[config.mk]
export PLATFORM = asap7
export DESIGN_NAME = regfile_wb_arbiter
export DESIGN_NICKNAME = d
export VERILOG_FILES = /design/src/rtl/regfile_wb_arbiter.sv
export SDC_FILE = /design/constraint.sdc
export NUM_CORES = 1
export LEC_CHECK = 0
export BUFFER_PORTS_ARGS = -buffer_cell BUFx2_ASAP7_75t_R
export CAP_MARGIN = 30
export CORE_ASPECT_RATIO = 1.2
export CORE_MARGIN = 1
export CORE_UTILIZATION = 40
export CORNER = BC
export DETAILED_ROUTE_END_ITERATION = 16
export PLACE_DENSITY = 0.68
export SETUP_SLACK_MARGIN = 5.0
export SYNTH_ARGS = -nofsm -noshare
export SYNTH_HDL_FRONTEND = slang
export SYNTH_SLANG_ARGS = --single-unit
[constraint.sdc]
# times in ps, capacitances in fF
create_clock -name clk -period 170 [get_ports clk]
set_input_delay 34 -clock clk [delete_from_list [all_inputs] [get_ports clk]]
set_output_delay 34 -clock clk [all_outputs]
set_load 3 [all_outputs]
[src/rtl/regfile_wb_arbiter.sv]
// Purpose: round-robin share of the register-file write port between ALU and MEM writeback, plus pending-write scoreboard.
// Latency: request accepted in cycle N drives write_enable/addr/data during cycle N+1; busy updates at the same edge.
// Backpressure: ready is combinational from valid and last grant; at most one ready per cycle, loser waits at most one cycle.
module regfile_wb_arbiter #(
    parameter int DATA_WIDTH = 16,
    parameter int ADDR_WIDTH = 3,
    parameter int NUM_REGS   = 8
) (
    input  logic                  clk,
    input  logic                  nRESET,
    input  logic                  alu_valid,
    input  logic [ADDR_WIDTH-1:0] alu_addr,
    input  logic [DATA_WIDTH-1:0] alu_data,
    output logic                  alu_ready,
    input  logic                  mem_valid,
    input  logic [ADDR_WIDTH-1:0] mem_addr,
    input  logic [DATA_WIDTH-1:0] mem_data,
    output logic                  mem_ready,
    input  logic                  issue_valid,
    input  logic [ADDR_WIDTH-1:0] issue_addr,
    output logic [NUM_REGS-1:0]   busy,
    output logic                  write_enable,
    output logic [ADDR_WIDTH-1:0] write_addr,
    output logic [DATA_WIDTH-1:0] write_data
);

    typedef enum logic {
        GRANT_ALU = 1'b0,
        GRANT_MEM = 1'b1
    } grant_e;

    grant_e                last_grant;
    logic                  alu_xfer;
    logic                  mem_xfer;
    logic [NUM_REGS-1:0]   clr_mask;
    logic [NUM_REGS-1:0]   set_mask;

    // Grant: a lone requester always wins; on a tie the one not granted last time wins.
    always_comb begin
        alu_ready = alu_valid && (!mem_valid || (last_grant == GRANT_MEM));
        mem_ready = mem_valid && (!alu_valid || (last_grant == GRANT_ALU));
        alu_xfer  = alu_valid && alu_ready;
        mem_xfer  = mem_valid && mem_ready;
    end

    // Remember the most recent winner; reset to MEM so the first tie goes to ALU.
    always_ff @(posedge clk or negedge nRESET) begin
        if (!nRESET) begin
            last_grant <= GRANT_MEM;
        end else if (alu_xfer) begin
            last_grant <= GRANT_ALU;
        end else if (mem_xfer) begin
            last_grant <= GRANT_MEM;
        end
    end

    // Register the winner onto the write port; address/data hold when idle.
    always_ff @(posedge clk or negedge nRESET) begin
        if (!nRESET) begin
            write_enable <= 1'b0;
            write_addr   <= '0;
            write_data   <= '0;
        end else begin
            write_enable <= alu_xfer || mem_xfer;
            if (alu_xfer) begin
                write_addr <= alu_addr;
                write_data <= alu_data;
            end else if (mem_xfer) begin
                write_addr <= mem_addr;
                write_data <= mem_data;
            end
        end
    end

    // Scoreboard masks: a transfer retires its destination, an issue marks a new pending writer.
    always_comb begin
        clr_mask = '0;
        set_mask = '0;
        if (alu_xfer) begin
            clr_mask[alu_addr] = 1'b1;
        end
        if (mem_xfer) begin
            clr_mask[mem_addr] = 1'b1;
        end
        if (issue_valid) begin
            set_mask[issue_addr] = 1'b1;
        end
    end

    // Apply set after clear so a newer writer on the same register keeps it busy.
    always_ff @(posedge clk or negedge nRESET) begin
        if (!nRESET) begin
            busy <= '0;
        end else begin
            busy <= (busy & ~clr_mask) | set_mask;
        end
    end

endmodule

Yosys cells after proc, flatten, opt, wreduce, memory -nomap -nowiden:

Cells that the tools add are included.

* register bits: 29
* input bits: 46
* output and inout port bits: 30
* word-level logic and storage cells: 44

* magnitude comparators: 6
* multiplexer cells: 15
* bitwise logic cells: 5
* reductions and logical operators: 13

Operators with widths (number)
* two-way mux 16 bit: 2
* two-way mux 8 bit: 3
* OR 8 bit: 2
* < comparator 3 x 4 -> 1 bit (second input constant): 3
* demux 1 bit (select 3 bit): 3
* greater-or-equal comparator 3 x 1 -> 1 bit (second input constant): 3
* bitwise AND 8 bit: 1
* NOT 8 bit: 1
* logical AND 1 bit: 7
* two-way mux 3 bit: 2
* two-way mux 1 bit: 5
* logical OR 1 bit: 3
* zero test 1 bit: 2
* nonzero test 2 bit: 1
* NOT 1 bit: 1

Logic depth before layout (Yosys ltp):

Gate-level depths: netlist of run 1.

* depth in word-level cells: 10
* gate-level depth with buffers: 6

Worst setup path after synthesis of run 1:

No wires, ideal clock.

* path type: flip-flop to flip-flop
* start point: reg last_grant
* end point: reg write_data[10]
* setup time: 14.7 ps
* data arrival time: 140.6 ps
* path slack: 14.8 ps
* stages on the path, launching flop included: 6
* path buffers: 1
* period minus slack after synthesis: 155.2 ps
* cell sequence: DFFASRHQNx1 -> NAND2x2 -> NAND2x2 -> INVx1 -> BUFx2 -> AO21x2

* elaborated cells on any way between the ends: 9
* classes of those cells: mux: 1; bitwise: 1; reduce/logical: 7

RTL lines
* start: declaration: RTL line 32 `grant_e last_grant;`
* start signal: assignment: RTL line 49 `last_grant <= GRANT_MEM;`
* start signal: assignment: RTL line 51 `last_grant <= GRANT_ALU;`
* start signal: assignment: RTL line 53 `last_grant <= GRANT_MEM;`
* logical OR 1 bit (*): RTL line 40 `alu_ready = alu_valid && (!mem_valid || (last_grant == GRANT_MEM));`
* logical AND 1 bit (*): RTL line 40
* net alu_ready: RTL line 14 `output logic alu_ready,`
* logical AND 1 bit (*): RTL line 42 `alu_xfer = alu_valid && alu_ready;`
* two-way mux 16 bit or nonzero test 2 bit (tied branches)
* end signal: assignment: RTL line 67 `write_data <= alu_data;`
* end signal: assignment: RTL line 70 `write_data <= mem_data;`
* end: declaration: RTL line 24 `output logic [DATA_WIDTH-1:0] write_data`

Mark *: on every way through the listed nets, which the timed path passes. The rest lies on a longest branch.
A chain may end at the register's enable or synchronous reset.

Worst setup path after layout of run 1:

* start point: reg last_grant
* end point: out mem_ready

* cells in the longest elaborated chain, start to end: 3

RTL lines
* NOT 1 bit: RTL line 41 `mem_ready = mem_valid && (!alu_valid || (last_grant == GRANT_ALU));`
* logical OR 1 bit: RTL line 41
* logical AND 1 bit: RTL line 41
* end: declaration: RTL line 18 `output logic mem_ready,`

Every way passes these cells.

==> flow_summary.json, run 1 <==
{
  "outcome": "finished, violations left",
  "violations": "setup timing",
  "slowest_stage": "DFFASRHQNx1",
  "setup_slack_ps": -7.867,
  "path_common_cell": "BUFx6f",
  "grt_overflow": 0,
  "yosysUniqueCellTypes": 24,
  "holdCritPathClass": "in -> async",
  "syn_area_um2": 25.18,
  "yosysWarnings": 1,
  "gp_congestion": 0.5025,
  "max_freq_mhz": 5622,
  "maxSlewViolCount": 0,
  "cp_data_required_time_ps": 136,
  "finalPower_mw": 0.8088,
  "cts_buffer_depth": 2,
  "routed_wl_um": 622,
  "hpwl_um": 480.4,
  "final_nets": 349,
  "period_share_pct": 104.6,
  "holdWs_ps": 3.230,
  "setup_viol": 6,
  "area_growth_pct": 38.68,
  "cts_tree": "done",
  "synth-seq-cells": 29,
  "cts.clk_slew.worst_paths_ps": 19,
  "p_per_area_nw_per_um2": 23160,
  "cts.sinks": 29,
  "worst_pin_slew_ps": 69.50,
  "final_cell_mix": "78 x BUFx2, 35 x INVx1, 29 x DFFASRHQNx1, 29 x TIEHIx1, 26 x AO21x1",
  "die_h_um": 10.69,
  "yosysTopAreaCellShare_pct": 43.66,
  "path_cells": "BUFx6f -> OA21x2 -> BUFx6f",
  "route.m3.wl_um": 308,
  "syn_avg_cell_area_um2": 0.1318,
  "vias": 2263,
  "critical_path_class": "reg -> out",
  "dr.first_iter.drc_count": 48,
  "vdd_drop_max_uv": 4699,
  "ys_top_cells_by_area": "DFFASRHQNx1 44%, AO32x1 10%, AO21x1 9.0%",
  "arrival_ps": 144,
  "syn-instance-count": 191,
  "wl_per_cell_um": 1.699,
  "firstDrtPassIters": 2,
  "grt_setup_unrepaired": "yes",
  "drt-vias-per-instance": 6.183,
  "p_leak_nw": 16.35,
  "wl_m2_um": 206,
  "synth_top_area_cell": "DFFASRHQNx1",
  "final_common_cell": "BUFx2",
  "fp-row-count": 31,
  "die_w_um": 9.242,
  "skew_ps": 2.038,
  "first_global_vias": 2276,
  "hold_viol_final": 0,
  "grt_start_max_net_pins": 21,
  "cpPeakStageDelay_ps": 56,
  "die_area_um2": 98.80,
  "cts-buffers-inserted": 5,
  "drc": 0,
  "drtAntennaViolNets": 0,
  "start_kind": "register",
  "cts-root-buf": "BUFx2",
  "drive_gt1_share_pct": 45.72,
  "post-route-min-period_ps": 177.9,
  "wl_m4_um": 55,
  "track_usage_pct": 7.927,
  "grt_pass1_wl_mm": 1.003,
  "clk_latency_ps": 35,
  "htreeDepth": 2,
  "fill_cells": 373,
  "io_pins": 76,
  "ys_seq_area_share_pct": 43.66,
  "slew_headroom_pct": 78.28,
  "endpoint_kind": "output port",
  "start_util_pct": 41.89,
  "port-buffer-count": 75,
  "antenna_cells_inserted": 0,
  "core_um2": 60.11,
  "cap_violations": 0,
  "cp_max_fo": 3
}
routing by layer:
| layer | vias to the layer above | share of wire [%] | GRT usage [%] |
|---|---|---|---|
| M7 | - | 0 | 0 |
| M6 | 0 | 0 | 0 |
| M5 | 0 | 8.4 | 4.101 |
| M4 | 55 | 8.8 | 2.868 |
| M3 | 170 | 50 | 16.06 |
| M2 | 1175 | 33 | 15.87 |
| M1 | 863 | - | - |
flip-flops by register name, summed over array words and instances, names as in the netlist:
signal	flops
write_data	16
busy	8
write_addr	3
last_grant	1
write_enable	1
synthesized netlist by cell type:
cell type and count:
OR3x1 10, AO33x2 4, OR4x1 5, DFFASRHQNx1 29
BUFx2 5, OA21x2 1, OAI21x1 3, TIEHIx1 1
BUFx3 3, AO222x2 1, NAND2x2 3, INVx1 36
AO32x1 22, AND2x2 19, BUFx4f 1, AO21x2 10
INVx4 1, INVx2 1, NAND2x1 2, OR2x2 1
NAND3x1 1, BUFx6f 3, AO21x1 26, NOR2x1 3
logic make-up (layout without fill, tap and decap cells):
| kind of cell | Yosys count | count (layout) | share of synthesized area, % |
|---|---|---|---|
| flip-flops | 29 | 29 | 43.66 |
| buffers and inverters | 50 | 135 | 11.52 |
| other | 1 | 29 | 0.1737 |
| AO/OA/AOI/OAI | 67 | 67 | 28.08 |
| AND/OR/NAND/NOR | 44 | 44 | 16.56 |
through the flow:
step	instance area, um2	setup slack, ps	util [%]	instances	setup TNS (ps)
2_1_floorplan	26.40	14.76	-	219	0
6_report	34.92	-7.867	58.09	366	-31.57
3_5_place_dp	33.34	11.67	55.47	353	0
5_1_grt	34.92	-13.67	58.09	366	-64.05
4_1_cts	34.72	-9.036	57.75	364	-41.47
3_3_place_gp	33.34	12.06	55.47	353	0
power by group:
| group | switching (mW) | internal, mW | total (mW) |
|---|---|---|---|
| clock network | 0.0906 | 0.131 | 0.222 |
| registers | 0.0139 | 0.265 | 0.279 |
| logic | 0.159 | 0.148 | 0.308 |
area by class of cell:
class	instances	area [um2]	area share, %
clock buffers	8	0.9477	2.714
inverters	38	1.735	4.969
multi-input cells	111	11.24	32.19
flip-flops and latches	29	10.99	31.48
well taps	62	1.808	5.177
tie cells	29	1.268	3.633
repair buffers	89	6.926	19.83
timing repair:
action / in CTS / in global routing
endpoints found under the setup margin: 2 / 10
pin swaps: 3 / 5
setup buffers: 3 / 2
gates resized for setup: 5 / 1
hold buffers: 0 / 0
final timing paths:
check,start,to,slack (ps),cells after the start
hold reg to reg,busy[5],busy[5],49,2
min in group clk,alu_data[3],write_data[3],7,2
setup / recovery,last_grant,mem_ready,-8,3
max in group asynchronous,nRESET,write_data[10],117,2
hold / removal,nRESET,busy[7],3,1
setup reg to reg,last_grant,busy[0],-6,6
worst max-delay path: cells and delay by family (launching register included):
kind / cells / cell delay, ps
AOI/OAI and AO/OA: 1 / 18
buffers and inverters: 2 / 33
DFF: 1 / 56
No activity file was read; power rests on OpenSTA's default activity.
==> run 2: changes to the inputs <==
==> constraint.sdc (replaced) <==
# times in ps, capacitances in fF
create_clock -name clk -period 170 [get_ports clk]
set_input_delay 42.5 -clock clk [delete_from_list [all_inputs] [get_ports clk]]
set_output_delay 42.5 -clock clk [all_outputs]
set_load 3 [all_outputs]
==> run 2 against run 1 <==
Effect of this change: critical path depth did not move; the flow still finishes with violations (setup timing); total power fell by 6.6%; via count fell by 1.4%; sequential cell count did not move.
==> flow_summary.json, run 2 (synthesis results as in run 1) <==
{
  "start_kind": "register",
  "gp_congestion": 0.5014,
  "slew_headroom_pct": 75.74,
  "endpoint_kind": "output port",
  "port-buffer-count": 75,
  "die_area_um2": 98.80,
  "top_regs": "write_data x16, busy x8, write_addr x3",
  "violations": "setup timing",
  "cp_max_fo": 3,
  "vias": 2232,
  "final_common_cell": "BUFx2",
  "path_common_cell": "BUFx6f",
  "cts-buffers-inserted": 5,
  "setup_viol": 9,
  "holdCritPathClass": "in -> async",
  "grt_pass1_wl_um": 962,
  "cap_violations": 0,
  "path_cells": "BUFx6f -> OA21x2 -> BUFx6f",
  "drc": 0,
  "p_leak_nw": 16.45,
  "track_usage_pct": 7.661,
  "largest_reg_flops": 16,
  "routed_wl_um": 611,
  "use_m3_pct": 16.47,
  "max_freq_mhz": 5400,
  "grt_overflow": 0,
  "outcome": "finished, violations left",
  "dr.first_iter.drc_count": 42,
  "use_m4_pct": 3.359,
  "largest_register": "write_data",
  "maxSlewViolCount": 0,
  "final_nets": 349,
  "wl_per_cell_um": 1.674,
  "cts_tree": "done",
  "drt-vias-per-instance": 6.115,
  "drive_gt1_share_pct": 46.20,
  "setup_slack_ps": -15.20,
  "post-route-min-period_ps": 185.2,
  "grt_setup_unrepaired": "yes",
  "hpwl_um": 467.4,
  "slowest_stage": "DFFASRHQNx1",
  "drtAntennaViolNets": 0,
  "cts_hold_buf": 0,
  "die_w_um": 9.242,
  "critical_path_class": "reg -> out",
  "firstDrtPassIters": 4,
  "first_global_vias": 2237,
  "cts.sinks": 29,
  "post-route-util_pct": 58.14,
  "area_growth_pct": 38.79,
  "final_cell_mix": "79 x BUFx2, 34 x INVx1, 29 x DFFASRHQNx1, 29 x TIEHIx1, 25 x AO21x1",
  "io_pins": 76,
  "skew_ps": 1.817,
  "worst_pin_slew_ps": 77.64,
  "die_h_um": 10.69,
  "vdd_drop_max_uv": 4248,
  "cpPeakStageDelay_ps": 55,
  "start_util_pct": 41.89,
  "r2r_slack_ps": -3,
  "core_um2": 60.11,
  "clk_latency_ps": 35,
  "grt_util_m2_pct": 13.70,
  "busiest_layer": "M3",
  "cp_data_required_time_ps": 128,
  "htreeDepth": 2,
  "hold_viol_final": 0,
  "cts_buffer_depth": 2,
  "tns_ps": -41.23,
  "arrival_ps": 143,
  "cts-root-buf": "BUFx2",
  "p_per_area_nw_per_um2": 21620,
  "period_share_pct": 108.9,
  "grt_start_max_net_pins": 28,
  "antenna_cells_inserted": 0,
  "cts.clk_slew.worst_paths_ps": 19,
  "fp-row-count": 31
}
-- run 2: cell types whose count changed in the layout (fill, tap and decap cells not counted), sizes merged --
| cell | delta |
|---|---|
| BUF | -1 |
-- run 2: per-layer routing --
metal / routed length, um / vias to the layer above
M7: 0 / -
M6: 0 / 0
M5: 48 / 0
M4: 64 / 53
M3: 307 / 154
M2: 191 / 1163
M1: - / 862
-- run 2: where the power goes --
group | switching, mW | internal, mW | leakage (nW)
Sequential | 0.0139 | 0.265 | 3.40
Combinational | 0.162 | 0.157 | 12.6
Clock | 0.0837 | 0.0732 | 0.413
Total | 0.260 | 0.496 | 16.5
-- run 2: critical path: cells and delay by family (launching register included) --
family	cells	cell delay [ps]
DFF	1	55
buffers and inverters	2	33
AOI/OAI and AO/OA	1	18
-- run 2: cell type report --
cell class	instances	area, um2
multi-input cells	111	11.26
well taps	62	1.808
inverters	38	1.764
fillers	378	25.17
tie cells	29	1.268
flip-flops and latches	29	10.99
repair buffers	89	7.246
clock buffers	7	0.6124
-- run 2: stage by stage --
stage | cell area, um2 | hold slack, ps | instances | setup slack (ps) | power [mW]
after floorplan | 26.40 | 16.71 | 219 | 6.300 | 0.4822
after global placement | 33.34 | 49.68 | 351 | 7.282 | 0.5812
after detailed placement | 33.34 | 49.40 | 351 | 5.811 | 0.5837
after CTS | 34.39 | 15.29 | 361 | -16.64 | 0.7459
after global routing | 34.95 | 13.92 | 365 | -21.97 | 0.7816
final | 34.95 | 14.90 | 365 | -15.20 | 0.7556
-- run 2: timing repair --
action                                  4_1_cts  5_1_grt
setup buffers                                 3        4
resized for setup                             6        6
cloned                                        0        0
endpoints found under the hold margin         0        0
endpoints found under the setup margin        2        6
pin swaps                                     2       16
-- run 2: path summary, 6_finish.rpt --
check                             from              to  cells after the start
max in group asynchronous       nRESET  write_data[12]                      2
max reg2reg                 last_grant         busy[2]                      7
min in group clk           alu_data[0]   write_data[0]                      2
min reg2reg                    busy[5]         busy[5]                      2
min                             nRESET         busy[7]                      1
max                         last_grant       mem_ready                      3
